--- config.mk ---
export PLATFORM = ihp-sg13g2
export DESIGN_NAME = freq_gate_ctrl
export DESIGN_NICKNAME = d
export VERILOG_FILES = /design/src/rtl/freq_meter_pkg.sv /design/src/rtl/freq_gate_ctrl_gate_timer.sv /design/src/rtl/freq_gate_ctrl.sv
export SDC_FILE = /design/constraint.sdc
export NUM_CORES = 1
export LEC_CHECK = 0
export BUFFER_PORTS_ARGS = -buffer_cell sg13g2_buf_1
export CAP_MARGIN = 5
export CORE_MARGIN = 35
export CORE_UTILIZATION = 30
export DETAILED_ROUTE_END_ITERATION = 16
export HOLD_SLACK_MARGIN = 0.02
export PLACE_DENSITY_LB_ADDON = 0.05
export SYNTH_ARGS = -nofsm -noshare
export SYNTH_HDL_FRONTEND = slang
export SYNTH_SLANG_ARGS = --single-unit
--- constraint.sdc ---
create_clock -name clk -period 3.8 [get_ports clk]
set_clock_uncertainty 0.15 [all_clocks]
set_input_delay 0.38 -clock clk [delete_from_list [all_inputs] [get_ports clk]]
set_output_delay 0.38 -clock clk [all_outputs]
set_load 0.1 [all_outputs]
--- src/rtl/freq_meter_pkg.sv ---
// Shared encodings for the frequency meter gate controller: FSM states,
// range width and the bit layout of the datapath strobe vector.
package freq_meter_pkg;

    localparam logic [2:0] ST_IDLE = 3'd0;
    localparam logic [2:0] ST_CLR  = 3'd1;
    localparam logic [2:0] ST_GATE = 3'd2;
    localparam logic [2:0] ST_LOCK = 3'd3;
    localparam logic [2:0] ST_EVAL = 3'd4;

    typedef enum logic [2:0] {
        S_IDLE = ST_IDLE,
        S_CLR  = ST_CLR,
        S_GATE = ST_GATE,
        S_LOCK = ST_LOCK,
        S_EVAL = ST_EVAL
    } state_e;

    localparam int RANGE_W = 2;

    localparam int STB_CLEAR = 0;
    localparam int STB_COUNT = 1;
    localparam int STB_LOCK  = 2;
    localparam int STB_W     = 3;

    // At most one strobe is ever set, so the datapath never sees clear and enable together.
    function automatic logic [STB_W-1:0] strobes_for(input state_e st);
        logic [STB_W-1:0] s;
        s = {STB_W{1'b0}};
        case (st)
            S_CLR:   s[STB_CLEAR] = 1'b1;
            S_GATE:  s[STB_COUNT] = 1'b1;
            S_LOCK:  s[STB_LOCK]  = 1'b1;
            default: s = {STB_W{1'b0}};
        endcase
        return s;
    endfunction

endpackage

--- src/rtl/freq_gate_ctrl_gate_timer.sv ---
// Loadable down-counter that times the counting gate; zero marks the last gate cycle.
module gate_timer #(
    parameter int GATE_W = 24
) (
    input  logic              clk,
    input  logic              rst_n,
    input  logic              load,
    input  logic              en,
    input  logic [GATE_W-1:0] load_val,
    output logic              zero
);

    localparam logic [GATE_W-1:0] ZERO = {GATE_W{1'b0}};
    localparam logic [GATE_W-1:0] ONE  = {{(GATE_W-1){1'b0}}, 1'b1};

    logic [GATE_W-1:0] count_r;

    // Load wins over decrement; the counter parks at zero rather than wrapping.
    always_ff @(posedge clk or negedge rst_n) begin
        if (!rst_n) begin
            count_r <= ZERO;
        end else if (load) begin
            count_r <= load_val;
        end else if (en && (count_r != ZERO)) begin
            count_r <= count_r - ONE;
        end else begin
            count_r <= count_r;
        end
    end

    assign zero = (count_r == ZERO);

endmodule

--- src/rtl/freq_gate_ctrl.sv ---
// Gate-time sequencer and auto-ranging controller: clears, gates and locks the
// counter datapath, then steps the gate range on overflow or a low count.
module freq_gate_ctrl
    import freq_meter_pkg::*;
#(
    parameter int CNT_W     = 32,
    parameter int GATE_W    = 24,
    parameter int GATE_BASE = 1000,
    parameter int RANGE_MAX = 3,
    parameter int LOW_TH    = 1000
) (
    input  logic               clk,
    input  logic               rst_n,
    input  logic               start_i,
    input  logic               cont_i,
    input  logic [CNT_W-1:0]   cnt_val_i,
    input  logic               cnt_ovf_i,
    output logic               clear_o,
    output logic               count_en_o,
    output logic               lock_o,
    output logic [RANGE_W-1:0] range_o,
    output logic               busy_o,
    output logic               done_o,
    output logic               ovf_err_o
);

    localparam logic [GATE_W-1:0]  BASE_LEN   = GATE_W'(GATE_BASE);
    localparam logic [GATE_W-1:0]  GATE_ONE   = {{(GATE_W-1){1'b0}}, 1'b1};
    localparam logic [RANGE_W-1:0] RANGE_TOP  = RANGE_W'(RANGE_MAX);
    localparam logic [RANGE_W-1:0] RANGE_ZERO = {RANGE_W{1'b0}};
    localparam logic [RANGE_W-1:0] RANGE_ONE  = {{(RANGE_W-1){1'b0}}, 1'b1};
    localparam logic [CNT_W-1:0]   LOW_LEVEL  = CNT_W'(LOW_TH);

    state_e             state_r;
    state_e             next_state_s;
    logic [RANGE_W-1:0] range_r;
    logic [RANGE_W-1:0] range_next_s;
    logic [RANGE_W-1:0] retry_r;
    logic [RANGE_W-1:0] retry_next_s;
    logic               ovf_seen_r;
    logic               finish_s;
    logic               retry_left_s;
    logic               timer_load_s;
    logic               timer_en_s;
    logic               timer_zero_s;
    logic [GATE_W-1:0]  gate_load_s;
    logic [STB_W-1:0]   strobe_r;

    assign gate_load_s  = (BASE_LEN << range_r) - GATE_ONE;
    assign retry_left_s = (retry_r < RANGE_TOP);
    assign timer_load_s = (state_r == S_CLR);
    assign timer_en_s   = (state_r == S_GATE);

    gate_timer #(
        .GATE_W(GATE_W)
    ) u_gate_timer (
        .clk      (clk),
        .rst_n    (rst_n),
        .load     (timer_load_s),
        .en       (timer_en_s),
        .load_val (gate_load_s),
        .zero     (timer_zero_s)
    );

    // Next-state and ranging decision; retries bound up/down oscillation between ranges.
    always_comb begin
        next_state_s = state_r;
        range_next_s = range_r;
        retry_next_s = retry_r;
        finish_s     = 1'b0;
        case (state_r)
            S_IDLE: begin
                if (start_i || cont_i) begin
                    next_state_s = S_CLR;
                end else begin
                    next_state_s = S_IDLE;
                end
            end
            S_CLR: next_state_s = S_GATE;
            S_GATE: begin
                if (timer_zero_s || cnt_ovf_i) begin
                    next_state_s = S_LOCK;
                end else begin
                    next_state_s = S_GATE;
                end
            end
            S_LOCK: next_state_s = S_EVAL;
            S_EVAL: begin
                if (ovf_seen_r && (range_r != RANGE_ZERO) && retry_left_s) begin
                    range_next_s = range_r - RANGE_ONE;
                    retry_next_s = retry_r + RANGE_ONE;
                    next_state_s = S_CLR;
                end else if (!ovf_seen_r && (cnt_val_i < LOW_LEVEL) &&
                             (range_r < RANGE_TOP) && retry_left_s) begin
                    range_next_s = range_r + RANGE_ONE;
                    retry_next_s = retry_r + RANGE_ONE;
                    next_state_s = S_CLR;
                end else begin
                    finish_s     = 1'b1;
                    retry_next_s = RANGE_ZERO;
                    if (cont_i) begin
                        next_state_s = S_CLR;
                    end else begin
                        next_state_s = S_IDLE;
                    end
                end
            end
            default: next_state_s = S_IDLE;
        endcase
    end

    // State, ranging registers and outputs; outputs are decoded from the next state.
    always_ff @(posedge clk or negedge rst_n) begin
        if (!rst_n) begin
            state_r    <= S_IDLE;
            range_r    <= RANGE_ZERO;
            retry_r    <= RANGE_ZERO;
            ovf_seen_r <= 1'b0;
            strobe_r   <= {STB_W{1'b0}};
            busy_o     <= 1'b0;
            done_o     <= 1'b0;
            ovf_err_o  <= 1'b0;
        end else begin
            state_r  <= next_state_s;
            range_r  <= range_next_s;
            retry_r  <= retry_next_s;
            strobe_r <= strobes_for(next_state_s);
            busy_o   <= (next_state_s != S_IDLE);
            done_o   <= finish_s;
            if (state_r == S_CLR) begin
                ovf_seen_r <= 1'b0;
            end else if (((state_r == S_GATE) || (state_r == S_LOCK)) && cnt_ovf_i) begin
                ovf_seen_r <= 1'b1;
            end else begin
                ovf_seen_r <= ovf_seen_r;
            end
            if (finish_s) begin
                ovf_err_o <= ovf_seen_r;
            end else begin
                ovf_err_o <= ovf_err_o;
            end
        end
    end

    assign clear_o    = strobe_r[STB_CLEAR];
    assign count_en_o = strobe_r[STB_COUNT];
    assign lock_o     = strobe_r[STB_LOCK];
    assign range_o    = range_r;

endmodule
--- ihp-sg13g2_excerpts/config.mk ---
# Some lines of ihp-sg13g2/config.mk
# The design's config.mk overrides what is set with ?=.
export DONT_USE_CELLS += \
sg13g2_lgcp_1 \
sg13g2_sighold \
sg13g2_slgcp_1 \
sg13g2_dfrbp_2
export IO_PLACER_V ?= Metal2
export IO_PLACER_H ?= Metal3
export MIN_ROUTING_LAYER    ?= Metal2
export MAX_ROUTING_LAYER    ?= Metal5
--- ihp-sg13g2_excerpts/tech.lef ---
# Some lines of ihp-sg13g2/lef/sg13g2_tech.lef
LAYER Metal1
  TYPE ROUTING ;
  DIRECTION HORIZONTAL ;
  PITCH 0.42 ;
  WIDTH 0.16 ;
END Metal1
LAYER Metal2
  TYPE ROUTING ;
  DIRECTION VERTICAL ;
  PITCH 0.48 ;
  WIDTH 0.20 ;
END Metal2
LAYER Metal3
  TYPE ROUTING ;
  DIRECTION HORIZONTAL ;
  PITCH 0.42 ;
  WIDTH 0.20 ;
END Metal3
LAYER Metal4
  TYPE ROUTING ;
  DIRECTION VERTICAL ;
  PITCH 0.48 ;
  WIDTH 0.20 ;
END Metal4
LAYER Metal5
  TYPE ROUTING ;
  DIRECTION HORIZONTAL ;
  PITCH 0.42 ;
  WIDTH 0.20 ;
END Metal5
# Some lines of ihp-sg13g2/lef/sg13g2_stdcell.lef
SITE CoreSite
  CLASS CORE ;
  SIZE 0.48 BY 3.78 ;
END CoreSite
--- ihp-sg13g2_excerpts/setRC.tcl ---
# Some lines of ihp-sg13g2/setRC.tcl
# kohm/um and pF/um, for estimates until the routed wires are extracted.
set_layer_rc -layer Metal2 -resistance 2.53519E-03 -capacitance 1.69121E-04
set_layer_rc -layer Metal3 -resistance 1.54329E-03 -capacitance 1.82832E-04
set_layer_rc -layer Metal4 -resistance 6.31424E-04 -capacitance 1.66454E-04
set_layer_rc -layer Metal5 -resistance 6.84051E-04 -capacitance 8.57431E-05
set_wire_rc -signal -resistance 2.07259E-03 -capacitance 1.73072E-04
set_wire_rc -clock -resistance 2.48603E-03 -capacitance 1.44812E-04
--- ihp-sg13g2_excerpts/cells.lib ---
/* Excerpt of the cell library that the flow read, with its values unchanged. It holds, for a
   selection of cell families, the type with the most instances after synthesis of run 1. Some cells
   of the worst setup path after layout of run 1 are included. Delay tables are given for some arcs
   of that path. Where several tables fit an arc's edges, the slowest sets its delay; tables that
   set no delay on this path are left out. Everything else is left out. */
/* ihp-sg13g2/lib/sg13g2_stdcell_typ_1p20V_25C.lib */
library (sg13g2_stdcell_typ_1p20V_25C) {
  delay_model : table_lookup;
  capacitive_load_unit (1,pf);
  leakage_power_unit : "1pW";
  time_unit : "1ns";
  voltage_unit : "1V";
  input_threshold_pct_fall : 50;
  input_threshold_pct_rise : 50;
  nom_temperature : 25;
  nom_voltage : 1.2;
  output_threshold_pct_fall : 50;
  output_threshold_pct_rise : 50;
  slew_lower_threshold_pct_fall : 20;
  slew_lower_threshold_pct_rise : 20;
  slew_upper_threshold_pct_fall : 80;
  slew_upper_threshold_pct_rise : 80;
  operating_conditions (sg13g2_stdcell_typ_1p20V_25C) {
    process : 1;
    temperature : 25;
    voltage : 1.2;
  }
  lu_table_template (TIMING_DELAY_7x7ds1) {
    variable_1 : input_net_transition;
    variable_2 : total_output_net_capacitance;
  }
  cell (sg13g2_a21oi_1) {
    area : 9.072;
    cell_leakage_power : 114.477;
    pin (Y) {
      direction : "output";
      function : "!((A1*A2)+B1)";
      max_capacitance : 0.3;
    }
    pin (A1) {
      direction : "input";
      capacitance : 0.00301392;
    }
    pin (A2) {
      direction : "input";
      capacitance : 0.00304949;
    }
    pin (B1) {
      direction : "input";
      capacitance : 0.00287829;
    }
  }
  cell (sg13g2_dfrbpq_1) {
    area : 48.9888;
    cell_leakage_power : 510.516;
    pin (Q) {
      direction : "output";
      function : "IQ";
      max_capacitance : 0.3;
    }
    pin (CLK) {
      direction : "input";
      capacitance : 0.00276968;
    }
    pin (D) {
      direction : "input";
      capacitance : 0.00141962;
    }
    pin (RESET_B) {
      direction : "input";
      capacitance : 0.00508666;
    }
    ff (IQ,IQN) {
      clear : "RESET_B'";
      clocked_on : "CLK";
      next_state : "D";
    }
  }
  cell (sg13g2_mux2_1) {
    area : 18.144;
    pin (X) {
      direction : "output";
      function : "(!S*A0)+(S*A1)";
      max_capacitance : 0.3;
      timing () {
        related_pin : "S";
        timing_sense : negative_unate;
        timing_type : combinational;
        when : "(A0 * !A1)";
        cell_fall (TIMING_DELAY_7x7ds1) {
          index_1 ("0.0186, 0.0966, 0.174, 0.3294, 0.6408, 1.263, 2.5074");
          index_2 ("0.001, 0.0234, 0.039, 0.0648, 0.108, 0.18, 0.3");
          values ( \
            "0.138607, 0.204684, 0.240811, 0.299048, 0.395457, 0.555442, 0.821987", \
            "0.171992, 0.237997, 0.274246, 0.332492, 0.428918, 0.58914, 0.855724", \
            "0.193266, 0.259153, 0.295551, 0.353757, 0.450214, 0.610351, 0.876965", \
            "0.223782, 0.289763, 0.326061, 0.384371, 0.480781, 0.640974, 0.90745", \
            "0.268417, 0.334422, 0.370815, 0.429111, 0.525507, 0.685743, 0.952196", \
            "0.330238, 0.396961, 0.433315, 0.491585, 0.588106, 0.748273, 1.01484", \
            "0.412935, 0.481315, 0.517845, 0.576458, 0.672935, 0.833431, 1.0999" \
          );
        }
      }
    }
    pin (A0) {
      direction : "input";
      capacitance : 0.00278055;
    }
    pin (A1) {
      direction : "input";
      capacitance : 0.00288461;
    }
    pin (S) {
      direction : "input";
      capacitance : 0.00505031;
    }
  }
  cell (sg13g2_nand2_1) {
    area : 7.2576;
    cell_leakage_power : 81.2456;
    pin (Y) {
      direction : "output";
      function : "!(A*B)";
      max_capacitance : 0.3;
    }
    pin (A) {
      direction : "input";
      capacitance : 0.00288593;
    }
    pin (B) {
      direction : "input";
      capacitance : 0.00297812;
    }
  }
  cell (sg13g2_nor2_1) {
    area : 7.2576;
    cell_leakage_power : 82.9235;
    pin (Y) {
      direction : "output";
      function : "!(A+B)";
      max_capacitance : 0.3;
    }
    pin (A) {
      direction : "input";
      capacitance : 0.00304068;
    }
    pin (B) {
      direction : "input";
      capacitance : 0.00291906;
    }
  }
  cell (sg13g2_o21ai_1) {
    area : 9.072;
    cell_leakage_power : 126.64;
    pin (Y) {
      direction : "output";
      function : "!((A1+A2)*B1)";
      max_capacitance : 0.3;
      timing () {
        related_pin : "A2";
        timing_sense : negative_unate;
        timing_type : combinational;
        cell_rise (TIMING_DELAY_7x7ds1) {
          index_1 ("0.0186, 0.0966, 0.174, 0.3294, 0.6408, 1.263, 2.5074");
          index_2 ("0.001, 0.0234, 0.039, 0.0648, 0.108, 0.18, 0.3");
          values ( \
            "0.0584838, 0.216364, 0.323736, 0.501108, 0.797254, 1.29094, 2.11355", \
            "0.0878974, 0.251992, 0.359716, 0.537206, 0.834034, 1.32767, 2.1505", \
            "0.108542, 0.286795, 0.394957, 0.572486, 0.869307, 1.3633, 2.186", \
            "0.138326, 0.351492, 0.466028, 0.646014, 0.942668, 1.43697, 2.25916", \
            "0.182284, 0.454787, 0.590403, 0.787454, 1.09313, 1.58775, 2.4096", \
            "0.246029, 0.602823, 0.773941, 1.01491, 1.36082, 1.8818, 2.7062", \
            "0.341258, 0.812032, 1.03885, 1.34698, 1.78162, 2.39048, 3.28783" \
          );
        }
      }
    }
    pin (A1) {
      direction : "input";
      capacitance : 0.00337155;
    }
    pin (A2) {
      direction : "input";
      capacitance : 0.0033406;
    }
    pin (B1) {
      direction : "input";
      capacitance : 0.00320963;
    }
  }
  cell (sg13g2_or3_1) {
    area : 12.7008;
    pin (X) {
      direction : "output";
      function : "(A+B+C)";
      max_capacitance : 0.3;
      timing () {
        related_pin : "C";
        timing_sense : positive_unate;
        timing_type : combinational;
        cell_rise (TIMING_DELAY_7x7ds1) {
          index_1 ("0.0186, 0.0966, 0.174, 0.3294, 0.6408, 1.263, 2.5074");
          index_2 ("0.001, 0.0234, 0.039, 0.0648, 0.108, 0.18, 0.3");
          values ( \
            "0.0563994, 0.122522, 0.165827, 0.23746, 0.356866, 0.555543, 0.886858", \
            "0.0926472, 0.159668, 0.203109, 0.274635, 0.393988, 0.593737, 0.924488", \
            "0.11542, 0.183625, 0.2273, 0.298759, 0.418055, 0.617061, 0.948263", \
            "0.147481, 0.219189, 0.262248, 0.333426, 0.452762, 0.651883, 0.982768", \
            "0.191863, 0.271665, 0.314704, 0.385793, 0.504485, 0.702911, 1.03452", \
            "0.24877, 0.34367, 0.387653, 0.458886, 0.576995, 0.775897, 1.10679", \
            "0.318569, 0.438842, 0.487525, 0.560107, 0.680719, 0.877619, 1.20917" \
          );
        }
      }
    }
    pin (A) {
      direction : "input";
      capacitance : 0.00259423;
    }
    pin (B) {
      direction : "input";
      capacitance : 0.00252763;
    }
    pin (C) {
      direction : "input";
      capacitance : 0.00240308;
    }
  }
}
* Yosys cells after proc, flatten, opt, wreduce, memory -nomap -nowiden
Index checks and enable logic that the tools add are counted.
Storage, ports and cells: output and inout bits 8, bits in registers 38, bits of input ports 37, word-level logic and storage cells 65
Cells by class: equal/unequal tests 7, mux-type cells 20, shift operators 1, add/subtract/negate cells 5, reductions and logical operators 20, order comparisons 3
Operators by type and width (count):
- 24-bit 2-to-1 mux | 2
- 24-bit by 1-bit subtractor with 24-bit output (second input constant) | 2
- 32-bit by 10-bit less-than comparator with 1-bit output (second input constant) | 1
- 24-bit zero test | 1
- 24-bit nonzero test | 1
- 10-bit by 2-bit left shift with 24-bit output (first input constant) | 1
- 3-bit case mux with 5 select lines | 1
- 1-bit 2-to-1 mux | 13
- 3-bit by 2-bit equality test with 1-bit output (second input constant) | 4
- 2-bit 2-to-1 mux | 4
- 2-bit nonzero test | 4
- 1-bit logical AND | 7
- 3-bit by 1-bit equality test with 1-bit output (second input constant) | 2
- 2-bit by 1-bit adder with 2-bit output (second input constant) | 2
- 2-bit less-than comparator (second input constant) | 2
- 3-bit equality test (second input constant) | 1
- 3-bit zero test | 1
- 1-bit logical OR | 3
- 3-bit nonzero test | 1
- 2-bit AND reduction | 1
- 2-bit by 1-bit subtractor with 2-bit output (second input constant) | 1
- 1-bit zero test | 1

* Depth between registers and ports, before layout
Gate-level depths: netlist of run 1.
word-level depth 9, gate-level depth with buffers 6, depth with buffers taken out 5

* By module
A second synthesis of run 1 with hierarchy kept.
Unflattened totals: cell total of the unflattened synthesis 244, area, all modules 3900.9 um^2
By module, submodules not included:
- gate_timer | sequential area each 1175.7 um^2, area an instance 2638.1 um^2, times used 1, cells each 168
- freq_gate_ctrl | sequential area each 685.8 um^2, area an instance 1262.8 um^2, times used 1, cells each 76

* Least setup slack after synthesis of run 1
Ideal clock, no wire load.
path type register to register, start reg range_r[1], in the netlist range_o[1], end reg ovf_err_o, buffers on the path 1, library setup time 120 ps, data arrival time 1280 ps, slack 2250 ps, cell stages (with the launch flop) 7, required time 3530 ps, clock period less this slack 1550 ps, path through dfrbpq_1 buf_1 a22oi_1 nand4_1 nor3_1 nor3_1 mux2_1
Between the ends: longest elaborated chain between the ends 6, elaborated cells between the ends (all ways) 9, classes of those cells order compare (1); mux (3); reduce/logical (5)
Ends and longest elaborated chain:
- start: declaration | RTL line freq_gate_ctrl.sv:36 | logic [RANGE_W-1:0] range_r;
- start signal: assignment | RTL line freq_gate_ctrl.sv:125 | range_r <= range_next_s;
- 2-bit less-than comparator | RTL line freq_gate_ctrl.sv:94 | (range_r < RANGE_TOP) && retry_left_s) begin
- 1-bit logical AND | RTL line freq_gate_ctrl.sv:93 | end else if (!ovf_seen_r && (cnt_val_i < LOW_LEVEL) &&
- 1-bit logical AND | RTL line freq_gate_ctrl.sv:94
- 1-bit 2-to-1 mux | RTL line freq_gate_ctrl.sv:93
- 1-bit 2-to-1 mux (*) | RTL line freq_gate_ctrl.sv:89 | if (ovf_seen_r && (range_r != RANGE_ZERO) && retry_left_s) begin
- 1-bit 2-to-1 mux (*) | RTL line freq_gate_ctrl.sv:71 | case (state_r)
- net finish_s | RTL line freq_gate_ctrl.sv:41 | logic finish_s;
- end signal: assignment | RTL line freq_gate_ctrl.sv:138 | ovf_err_o <= ovf_seen_r;
- end signal: assignment | RTL line freq_gate_ctrl.sv:140 | ovf_err_o <= ovf_err_o;
- end: declaration | RTL line freq_gate_ctrl.sv:24 | output logic ovf_err_o
The timed path passes the listed nets; every way through them passes the cells marked *. A chain may end at the register's enable or synchronous reset.

* Worst setup path after layout of run 1
start reg u_gate_timer.count_r[13], end reg u_gate_timer.count_r[2]
Between the ends: longest elaborated chain between the ends 3
Ends and longest elaborated chain:
- start: declaration | RTL line freq_gate_ctrl_gate_timer.sv:16 | logic [GATE_W-1:0] count_r;
- start signal: assignment | RTL line freq_gate_ctrl_gate_timer.sv:23 | count_r <= load_val;
- start signal: assignment | RTL line freq_gate_ctrl_gate_timer.sv:25 | count_r <= count_r - ONE;
- start signal: assignment | RTL line freq_gate_ctrl_gate_timer.sv:27 | count_r <= count_r;
- 24-bit nonzero test | RTL line freq_gate_ctrl_gate_timer.sv:24 | end else if (en && (count_r != ZERO)) begin
- 1-bit logical AND | RTL line freq_gate_ctrl_gate_timer.sv:24
- 2-bit nonzero test (no line)
No other way between the ends.

* Cells and area after synthesis of run 1, for the excerpt's cell types
Instances and area:
- dfrbpq_1 | count 38, area 1861.6 um^2
- nor2_1 | count 27, area 196.0 um^2
- nand2_1 | count 21, area 152.4 um^2
- o21ai_1 | count 20, area 181.4 um^2
- a21oi_1 | count 17, area 154.2 um^2
- or3_1 | count 5, area 63.5 um^2
- mux2_1 | count 4, area 72.6 um^2
- other types (22) | count 89, area 956.1 um^2
- all cells | count 221, area 3637.8 um^2

* Worst setup path after layout of run 1, arc by arc
Extracted parasitics: loads include the wires, and delays are computed at the effective capacitance, not at the whole load.
Launch: path type register to register, launch clock arrival 0.2279 ns
Arc by arc:
- dfrbpq_1 | arc CLK -> Q, transitions rise -> fall, wire delay to the input 0.0000 ns, slew at the input 0.0432 ns, fanout 4, load 0.0202 pF, arc delay 0.2130 ns
- nor4_2 | arc B -> Y, transitions fall -> rise, wire delay to the input 0.0001 ns, slew at the input 0.0695 ns, fanout 5, load 0.0203 pF, arc delay 0.2389 ns
- nand4_1 | arc C -> Y, transitions rise -> fall, wire delay to the input 0.0002 ns, slew at the input 0.2222 ns, fanout 4, load 0.0198 pF, arc delay 0.2961 ns
- o21ai_1 | arc A2 -> Y, transitions fall -> rise, wire delay to the input 0.0003 ns, slew at the input 0.2576 ns, fanout 6, load 0.0325 pF, arc delay 0.3863 ns
- or3_1 | arc C -> X, transitions rise -> rise, wire delay to the input 0.0008 ns, slew at the input 0.3594 ns, fanout 2, load 0.0100 pF, arc delay 0.1808 ns
- mux2_1 | arc S -> X, transitions rise -> fall, wire delay to the input 0.0001 ns, slew at the input 0.0582 ns, fanout 1, load 0.0027 pF, arc delay 0.1605 ns
At the end point: data arrival time 1.7052 ns, required time 3.7636 ns, slack 2.0584 ns

==> results of run 1 <==
-- worst register-to-register path: stages, from the launching register on --
cell and delay [ps]:
sg13g2_dfrbpq_1 210, sg13g2_nor4_2 240, sg13g2_nand4_1 300, sg13g2_o21ai_1 390, sg13g2_or3_1 180, sg13g2_mux2_1 160
-- layer usage --
layer | routed length (um) | global-route usage [%] | vias to the layer above | share of wire, %
Metal1 | - | - | 925 | -
Metal2 | 4492 | 8.371 | 786 | 57
Metal3 | 3318 | 5.475 | 12 | 42
Metal4 | 22 | 0 | 0 | 0.28
Metal5 | 0 | 0 | - | 0
-- power groups by stage --
stage	logic, W	registers (W)	clock network (W)
after floorplan	0.000188	0.000821	0
after global placement	0.000378	0.000740	0
after detailed placement	0.000378	0.000737	0
after CTS	0.000380	0.000730	0.000189
after global routing	0.000414	0.000740	0.000208
final	0.000373	0.000729	0.000181
-- kinds of logic (layout without fill, tap and decap cells) --
| logic type | after synthesis | after routing | share of synthesized area, % |
|---|---|---|---|
| AND/OR/NAND/NOR | 112 | 112 | 29.28 |
| AO/OA/AOI/OAI | 45 | 45 | 12.07 |
| flip-flops | 38 | 38 | 51.17 |
| buffers and inverters | 15 | 71 | 2.544 |
| XOR/XNOR | 6 | 6 | 2.394 |
| multiplexers | 5 | 5 | 2.544 |
-- stage by stage --
stage          hold WS [ps]  power (W)
3_3_place_gp          112.0   0.001118
6_report              122.0   0.001283
3_5_place_dp          114.0   0.001114
4_1_cts               126.7   0.001300
2_1_floorplan         99.45   0.001009
5_1_grt               149.3   0.001362
-- worst paths after layout --
check,cells after the start,endpoint,slack [ps],from
setup / recovery,5,u_gate_timer.count_r[2],2060,u_gate_timer.count_r[13]
hold / removal,2,u_gate_timer.count_r[23],120,u_gate_timer.count_r[23]
setup reg to reg,5,u_gate_timer.count_r[2],2060,u_gate_timer.count_r[13]
hold reg to reg,2,u_gate_timer.count_r[23],120,u_gate_timer.count_r[23]
max in group asynchronous,3,busy_o,2670,rst_n
min in group asynchronous,1,u_gate_timer.count_r[0],280,rst_n
-- cells in the mapped netlist, drive strengths merged --
| cell type | number | area, um2 |
|---|---|---|
| or2 | 2 | 18.14 |
| and2 | 5 | 45.36 |
| mux2 | 5 | 92.53 |
| nor4 | 10 | 141.5 |
| a22oi | 2 | 21.70 |
| xnor2 | 4 | 58.06 |
| or3 | 6 | 78.02 |
| xor2 | 2 | 29.03 |
| nand2 | 21 | 152.4 |
| a221oi | 3 | 43.55 |
| and3 | 1 | 12.70 |
| nor2b | 1 | 9.072 |
| nand4 | 7 | 76.20 |
| o21ai | 20 | 181.4 |
| nand3 | 7 | 63.50 |
| a21o | 3 | 38.10 |
| a21oi | 17 | 154.2 |
| nor3 | 12 | 137.9 |
| buf | 5 | 38.10 |
| nor2 | 27 | 196.0 |
| and4 | 3 | 43.55 |
| nand2b | 10 | 90.72 |
| dfrbpq | 38 | 1862 |
| inv | 10 | 54.43 |
-- cell type report --
type	count	area (um2)	share of cell area, %
clock buffer	9	130.6	3.183
clock inverter	2	10.89	0.2653
inverter	10	54.43	1.326
multi-input combinational	168	1684	41.03
sequential	38	1862	45.36
timing repair buffer	50	362.9	8.842
-- registers in the layout, summed over array words and instances, names as in the netlist --
name                  count
busy_o                    1
done_o                    1
ovf_err_o                 1
ovf_seen_r                1
range_o                   2
retry_r                   2
state_r                   3
strobe_r                  3
u_gate_timer.count_r     24
==> results.md, run 1 <==
* Count of state elements after synthesis at 38
* Standard cell with the maximum stage delay on the critical path: sg13g2_o21ai_1
* Ys Warns at 1
* Clock H-tree levels at 3
* Post-detailed-routing wire length at slightly below 8000 um
* Antenna violations before repair at 0
* Min cycle time layout at ~1700 ps
* Post-Syn Instances at 221
* Seq/Total Area, Yosys at 51.17%
* Sum of net half-perimeters after detailed placement at 6271 um
* Hold_buf cts at 0
* Number of nets in the layout at about 310
* Data required time at the worst endpoint at 3760 ps
* Residual antenna-violating net count after detailed routing at 0
* Netlist area before placement at ~0.0036 mm2
* Pwr per Cell Area at between 300 and 400 mW/mm2
* Total count of max-transition violations in the final report at 0
* Crit path buffers/inverters at 0
* Number of iterations in the first detailed-routing pass at 4
* Share of the clock period used by the worst path at a little under half
* CP Data Arrival Time at around 1700 ps
* Most common cell after layout, fill and taps aside: sg13g2_buf_1
* Post-route DRC violation count at 0
* Number of buffers created by CTS at 9
* Number of hold violations in the final report at 0
* Number of filler cells placed in the layout at about 760
* CP startpoint kind: flip-flop
* Post-cts repair resize count at 0
* Nature of the critical path endpoint: flip-flop
* Area growth from synthesis to final layout at 12.82%
* Distinct cells, synth at 29
* Setup TNS after final layout at 0 ps
* CTS Buffer Depth at 2
* Actual slew at the worst max-slew pin at about 430 ps
* Int Pwr at approximately 0.00087 W
* Dominant delay contributor by cell family on the critical path: simple AND/OR/NAND/NOR gates
* Leakage at 483.4 nW
* Setup Buffers After CTS at 0
* Number of global-route vias before repair at ~1800
* TritonCTS clock tree: built
* Syn_nets at ~260
* DP Area at between 0.003 and 0.004 mm2
* Final worst slack at 2058 ps
* Combinational power share at about 29%
* Clock power frac at 14.1%
* Row Count at 28
* Number of I/O port buffers at 41
* Class of the tightest hold or removal check: flip-flop to flip-flop
* Global Route Usage Sum at about 3.4%
* Setup violators final at 0
* Crit path cell chain: nor4_2 -> nand4_1 -> o21ai_1 -> or3_1 -> mux2_1
* Height of the die at ~180 um
* Gpl congestion at between 0.4 and 0.5
* Sw Pwr at about 0.00042 W
* Wire length of the first global-routing pass at around 12000 um
* Detailed-route via count at roughly 1700
* Avg Cell Area, Syn at between 15 and 20 um2
* CTS clock-pin slew for the worst setup and hold paths at around 40 ps
* Slew margin rel. at 82.88%
* Initial standard-cell utilization of the core at approximately 31%
* Utilization after layout at about a third
* Status: completed
* Max-cap check violation count at 0
* Delay contributed by the slowest stage of the critical path at ~390 ps
* Achievable clock frequency at 574.2 MHz
* Largest net degree at the start of global routing at 9
* N_taps at 0
* Share of cells above drive strength 1 at between 6 and 7%
* Worst setup slack after placement at a little over 2000 ps
* Pins over their fanout limit at 0
* Ratio of routed vias to standard cells at a little over 6
* Unrepaired setup endpoints after global routing: no
* Antenna fix cells at 0
* Commonest cells after routing, fill and taps aside: sg13g2_buf_1 (50), sg13g2_dfrbpq_1 (38), sg13g2_nor2_1 (27), sg13g2_nand2_1 (21), sg13g2_o21ai_1 (20)
* Count of placed standard cells in the final layout, fillers left out at ~280
* Root buf cell: sg13g2_buf_4
* Core outline area at 0.01163 mm2
* Placed insts at 266
* Sequential cell fraction of total power at between 50% and 60%
* Total congestion overflow at 0
* Clock sink count at 38
* Crit path max fanout at 6
* Critical path type: flip-flop to flip-flop
* Die width at about 180 um
* Die outline area at 0.03244 mm2
* Maximum resistive drop on vdd at about 2.8 mV
* Skew-Pair Late Insertion Delay at around 230 ps
* Cell area after layout at a little over 0.004 mm2
* Net switching fraction of the power at about a third
* Number of top-level pins at 45
* Wire length per cell after detailed routing at between 20 and 30 um
* Initial drt markers at 67
No activity file was read; power rests on OpenSTA's default activity.
==> run 2, diff against run 1 <==
clock period = 1.5 ns   (was 3.8 ns; I/O delays follow)
==> results.md, run 2 (synthesis results as in run 1) <==
* Crit path max fanout at 6 (unchanged)
* Leakage at 463.7 nW (-4.1%)
* Die width at 180.1 um (unchanged)
* Setup violators final at 0 (unchanged)
* Core outline area at 0.01163 mm2 (unchanged)
* Class of the tightest hold or removal check: primary input to flip-flop
* Residual antenna-violating net count after detailed routing at 0 (unchanged)
* Clock H-tree levels at 3 (unchanged)
* Number of I/O port buffers at 41 (unchanged)
* Sum of net half-perimeters after detailed placement at 6619 um (+5.5%)
* Nature of the critical path endpoint: flip-flop
* Pins over their fanout limit at 0 (unchanged)
* CTS clock-pin slew for the worst setup and hold paths at 50 ps (about the same)
* Antenna violations before repair at 0 (unchanged)
* Metal3 track utilization from global routing at 5.507% (+0.031 points)
* Setup TNS after final layout at 0 ps (unchanged)
* Wire length per cell after detailed routing at 26.42 um (-6.6%)
* Register bank with the most flops: u_gate_timer.count_r
* Pwr per Cell Area at 769.5 mW/mm2 (+150%)
* Clock sink count at 38 (unchanged)
* Global Route Usage Sum at 3.523% (+0.13 points)
* Gpl congestion at 0.4697 (-0.84%)
* Total congestion overflow at 0 (unchanged)
* Row Count at 28 (unchanged)
* Maximum resistive drop on vdd at 6.889 mV (+150%)
* Number of nets in the layout at 346 (+10%)
* Root buf cell: sg13g2_buf_4
* Area growth from synthesis to final layout at 21.50%
* CP Data Arrival Time at 1370 ps (-340 ps)
* Number of hold violations in the final report at 0 (unchanged)
* Post-detailed-routing wire length at 8296 um (+5.9%)
* Number of buffers created by CTS at 9 (unchanged)
* Wire length of the first global-routing pass at 12970 um (+5.8%)
* CP startpoint kind: flip-flop
* Die outline area at 0.03244 mm2 (unchanged)
* Antenna fix cells at 0 (unchanged)
* Max-cap check violation count at 0 (unchanged)
* Cell area after layout at 0.004420 mm2 (+7.7%)
* Largest net degree at the start of global routing at 9 (unchanged)
* Share of cells above drive strength 1 at 8.917% (+2.4 points)
* N_taps at 0 (unchanged)
* Flip-flop count of the largest register, all copies and words added at 24 (unchanged)
* Min cycle time layout at 1408 ps (-333.7 ps)
* Height of the die at 180.1 um (unchanged)
* Commonest cells after routing, fill and taps aside: sg13g2_buf_1 (80), sg13g2_dfrbpq_1 (35), sg13g2_nor2_1 (27), sg13g2_nand2_1 (21), sg13g2_o21ai_1 (20)
* Final worst slack at 92.16 ps (-1966 ps)
* Skew-Pair Late Insertion Delay at 230 ps (about the same)
* Status: completed
* Actual slew at the worst max-slew pin at 429.4 ps (+0.1593 ps)
* Critical path type: flip-flop to flip-flop
* DP Area at 0.004197 mm2 (+5.9%)
* Detailed-route via count at 1852 (+7.5%)
* Number of filler cells placed in the layout at 769 (+1.1%)
* Most common cell after layout, fill and taps aside: sg13g2_buf_1
* CTS Buffer Depth at 2 (unchanged)
* Slew margin rel. at 82.88% (about the same)
* Number of top-level pins at 45 (unchanged)
* Post-route DRC violation count at 0 (unchanged)
* Number of global-route vias before repair at 1990 (+7.9%)
* Worst setup slack after placement at 69.55 ps (-1991 ps)
* Initial standard-cell utilization of the core at 31.27% (unchanged)
* Fraction of Metal2 tracks used by global routing at 8.700% (+0.33 points)
* Largest registers in the final layout: u_gate_timer.count_r (24), state_r (3), strobe_r (3)
* TritonCTS clock tree: built
* Number of iterations in the first detailed-routing pass at 4 (unchanged)
* Share of the clock period used by the worst path at 93.86% (+48 points)
* Unrepaired setup endpoints after global routing: yes
* Achievable clock frequency at 710.3 MHz (+24%)
* Data required time at the worst endpoint at 1460 ps (-2300 ps)
* Layer carrying the most global-route usage: Metal2
* Metal4 global-route usage at 0.2373% (+0.24 points)
* Initial drt markers at 83 (+24%)
* Total count of max-transition violations in the final report at 0 (unchanged)
* Ratio of routed vias to standard cells at 5.898 (-5.2%)
-- run 2: cell types whose count changed in the layout (fill, tap and decap cells not counted), sizes merged --
cell and change:
dlygate4sd3 +1, buf +36
-- run 2: through the flow --
stage,util (%),cells,hold slack (ps),total power [W]
final,37.99,314,63.30,0.003401
after global routing,37.99,314,69.58,0.003607
after CTS,37.74,311,43.73,0.003439
after detailed placement,36.07,294,112.2,0.002915
after global placement,36.07,294,115.5,0.002928
after floorplan,-,221,97.01,0.002557
-- run 2: worst paths after layout --
path | endpoint | start | cells past startpoint | slack (ps)
worst min register to register | u_gate_timer.count_r[23] | u_gate_timer.count_r[23] | 2 | 120
worst min-delay path | busy_o | start_i | 5 | 60
min in group asynchronous | u_gate_timer.count_r[0] | rst_n | 1 | 110
max in group asynchronous | u_gate_timer.count_r[17] | rst_n | 2 | 790
worst max register to register | u_gate_timer.count_r[2] | u_gate_timer.count_r[10] | 6 | 90
worst max-delay path | u_gate_timer.count_r[2] | u_gate_timer.count_r[10] | 6 | 90
-- run 2: power breakdown --
part	internal, W	total (W)	switching, W
registers	0.00170	0.00181	0.000106
clock network	0.000261	0.000509	0.000248
logic	0.000342	0.00109	0.000744
total	0.00230	0.00340	0.00110
-- run 2: what timing repair did --
| action | CTS | global route |
|---|---|---|
| resized for setup | 0 | 4 |
| hold buffers | 1 | 0 |
| endpoints found under the setup margin | 0 | 8 |
| setup buffers | 0 | 3 |
| endpoints found under the hold margin | 2 | 0 |
-- run 2: critical path, stage by stage, from the launching register on --
cell and delay (ps):
sg13g2_dfrbpq_1 190, sg13g2_nor4_2 180, sg13g2_nand4_1 220, sg13g2_o21ai_1 150
sg13g2_buf_4 140, sg13g2_or3_1 100, sg13g2_mux2_1 160
-- run 2: final cells by class --
| type | count | area, um2 | share of cell area, % |
|---|---|---|---|
| clock buffer | 14 | 166.9 | 3.777 |
| clock inverter | 2 | 10.89 | 0.2463 |
| timing repair buffer | 82 | 635.0 | 14.37 |
| inverter | 10 | 54.43 | 1.232 |
| sequential | 38 | 1867 | 42.24 |
| multi-input combinational | 168 | 1686 | 38.14 |
-- run 2: per-layer routing --
metal / wire, um / up-vias / part of all wire (%)
Metal3: 3429 / 13 / 41
Metal2: 4750 / 838 / 57
Metal1: - / 1001 / -
Metal5: 0 / - / 0
Metal4: 115 / 0 / 1.4
==> run 3, diff against run 2 <==
MAX_ROUTING_LAYER = Metal4   (was unset)
==> results.md, run 3 (synthesis results as in run 1) <==
* Area growth from synthesis to final layout at 21.50% (unchanged)
* Maximum resistive drop on vdd at 6.866 mV (-0.33%)
* Min cycle time layout at 1422 ps (+13.90 ps)
* Wire length per cell after detailed routing at 26.41 um (about the same)
* Metal4 WL at 100 um (-13%)
* Sequential cell fraction of total power at 53.1% (about the same)
* Worst Reg2Reg Path Length in Cells at 6 (unchanged)
* Nature of the critical path endpoint: flip-flop
* Combinational power share at 31.9% (about the same)
* Total count of max-transition violations in the final report at 0 (unchanged)
* Crit path max fanout at 6 (unchanged)
* CP Data Arrival Time at 1380 ps (about the same)
* Crit path buffers/inverters at 1 (unchanged)
* Final worst slack at 78.26 ps (-13.90 ps)
* Dominant delay contributor by cell family on the critical path: simple AND/OR/NAND/NOR gates
* Worst reg2reg startpoint: u_gate_timer.count_r[10]
* Delay contributed by the slowest stage of the critical path at 230 ps (about the same)
* Actual slew at the worst max-slew pin at 429.2 ps (-0.1380 ps)
* Residual antenna-violating net count after detailed routing at 0 (unchanged)
* Pins over their fanout limit at 0 (unchanged)
* Achievable clock frequency at 703.4 MHz (-0.98%)
* Sum of net half-perimeters after detailed placement at 6619 um (unchanged)
* Utilization after layout at 37.99% (unchanged)
* Cell count of the worst hold path at 5 (unchanged)
* Class of the tightest hold or removal check: primary input to flip-flop
* Number of nets in the layout at 346 (unchanged)
* Antenna fix cells at 0 (unchanged)
* Clock H-tree levels at 3 (unchanged)
* Global Route Usage Sum at 4.899% (+1.4 points)
* Most common cell after layout, fill and taps aside: sg13g2_buf_1
* Skew-Pair Late Insertion Delay at 230 ps (about the same)
* Sw Pwr at 0.001093 W (-0.45%)
* Status: completed
* Standard cell with the maximum stage delay on the critical path: sg13g2_nand4_1
* Setup slack of the worst register-to-register path at 80 ps (about the same)
* CTS clock-pin slew for the worst setup and hold paths at 40 ps (about the same)
* N_taps at 0 (unchanged)
* Max-cap check violation count at 0 (unchanged)
* Largest registers in the final layout: u_gate_timer.count_r (24), state_r (3), strobe_r (3)
* Antenna violations before repair at 0 (unchanged)
* Layer carrying the most global-route usage: Metal2
* Core outline area at 0.01163 mm2 (unchanged)
* Number of top-level pins at 45 (unchanged)
* Largest net degree at the start of global routing at 9 (unchanged)
* Post-route DRC violation count at 0 (unchanged)
* Commonest cells after routing, fill and taps aside: sg13g2_buf_1 (80), sg13g2_dfrbpq_1 (35), sg13g2_nor2_1 (27), sg13g2_nand2_1 (21), sg13g2_o21ai_1 (20)
* Net switching fraction of the power at 32.18% (-0.099 points)
* Clock sink count at 38 (unchanged)
* Unrepaired setup endpoints after global routing: yes
* Initial standard-cell utilization of the core at 31.27% (unchanged)
* Height of the die at 180.1 um (unchanged)
* Die width at 180.1 um (unchanged)
* Levels on crit path at 6 (unchanged)
* Pwr per Cell Area at 768.4 mW/mm2 (-0.15%)
* Routed length on Metal3 at 3432 um (about the same)
* Int Pwr at 0.002303 W (about the same)
* Number of iterations in the first detailed-routing pass at 4 (unchanged)
* Metal3 track utilization from global routing at 5.538% (+0.031 points)
* Number of hold violations in the final report at 0 (unchanged)
* Crit path cell chain: nor4_2 -> nand4_1 -> o21ai_1 -> buf_4 -> or3_1 -> mux2_1
* Data required time at the worst endpoint at 1460 ps (about the same)
* TritonCTS clock tree: built
* Total area of multi-input combinational cells at 0.001686 mm2 (unchanged)
* Slew margin rel. at 82.88% (about the same)
* Metal4 global-route usage at 0.2373% (unchanged)
* Number of global-route vias before repair at 2006 (+0.80%)
* Gpl congestion at 0.5773 (+23%)
* Leakage at 463.7 nW (unchanged)
* Setup violators final at 0 (unchanged)
* Worst hold slack after final layout at 61.36 ps (-1.938 ps)
* Number of I/O port buffers at 41 (unchanged)
* Worst setup slack after placement at 69.55 ps (unchanged)
* Critical path type: flip-flop to flip-flop
* Share of the clock period used by the worst path at 94.78% (+0.93 points)
* Clock power frac at 15.0% (about the same)
* Critical path capture point: u_gate_timer.count_r[2]
* Number of filler cells placed in the layout at 769 (unchanged)
* Number of buffers created by CTS at 9 (unchanged)
* Fraction of Metal2 tracks used by global routing at 8.753% (+0.053 points)
* Detailed-route via count at 1853 (+0.054%)
* Wire length of the first global-routing pass at 13060 um (+0.66%)
* Share of cells above drive strength 1 at 8.917% (unchanged)
* Register bank with the most flops: u_gate_timer.count_r
* Destination of the worst register-to-register timing path: u_gate_timer.count_r[2]
* Total area of sequential cells at 0.001867 mm2 (unchanged)
* CP startpoint kind: flip-flop
* Launch point of the critical path: u_gate_timer.count_r[10]
* CTS Buffer Depth at 2 (unchanged)
* Total congestion overflow at 0 (unchanged)
* Sum of routed wire segments on Metal2 at 4759 um (+0.19%)
* Root buf cell: sg13g2_buf_4
* Row Count at 28 (unchanged)
* Flip-flop count of the largest register, all copies and words added at 24 (unchanged)
* Ratio of routed vias to standard cells at 5.901 (about the same)
* Die outline area at 0.03244 mm2 (unchanged)
* Initial drt markers at 76 (-8.4%)
* Post-detailed-routing wire length at 8292 um (about the same)
-- run 3: worst min path at each step --
stage	from	to	slack [ps]
finish	start_i	busy_o	60
global route	start_i	busy_o	70
CTS	start_i	busy_o	40
floorplan	rst_n	busy_o	100
global placement	u_gate_timer.count_r[23]	u_gate_timer.count_r[23]	120
detailed placement	u_gate_timer.count_r[23]	u_gate_timer.count_r[23]	110
-- run 3: what timing repair did --
action | CTS | global route
setup endpoints to repair | 0 | 9
resized for setup | 0 | 4
hold endpoints to repair | 2 | 0
setup buffers | 0 | 3
hold buffers | 1 | 0
-- run 3: layer usage --
metal / vias up / part of all wire [%]
Metal5: - / 0
Metal4: 0 / 1.2
Metal1: 1001 / -
Metal3: 9 / 41
Metal2: 843 / 57
-- run 3: power by group through the flow --
stage	clock network, W	logic, W	registers (W)
detailed placement	0	0.00109	0.00182
global route	0.000575	0.00121	0.00183
global placement	0	0.00110	0.00183
floorplan	0	0.000475	0.00208
finish	0.000509	0.00108	0.00181
CTS	0.000533	0.00110	0.00181
-- run 3: metrics by stage --
step	total power (W)	setup TNS (ps)	cells	area (um2)
6_report	0.003396	0	314	4420
3_5_place_dp	0.002915	0	294	4197
2_1_floorplan	0.002557	0	221	3640
5_1_grt	0.003610	-5.258	314	4420
4_1_cts	0.003439	0	311	4391
3_3_place_gp	0.002928	0	294	4197
-- run 3: final cells by class --
| cell class | count | area share (%) |
|---|---|---|
| inverters | 10 | 1.232 |
| clock inverters | 2 | 0.2463 |
| multi-input cells | 168 | 38.14 |
| repair buffers | 82 | 14.37 |
| flip-flops and latches | 38 | 42.24 |
| clock buffers | 14 | 3.777 |
-- run 3: worst min-delay path, delay by kind of cell --
family / cells / cell delay [ps]
compound gates: 1 / 50
buf+inv: 1 / 50
simple gates: 3 / 130
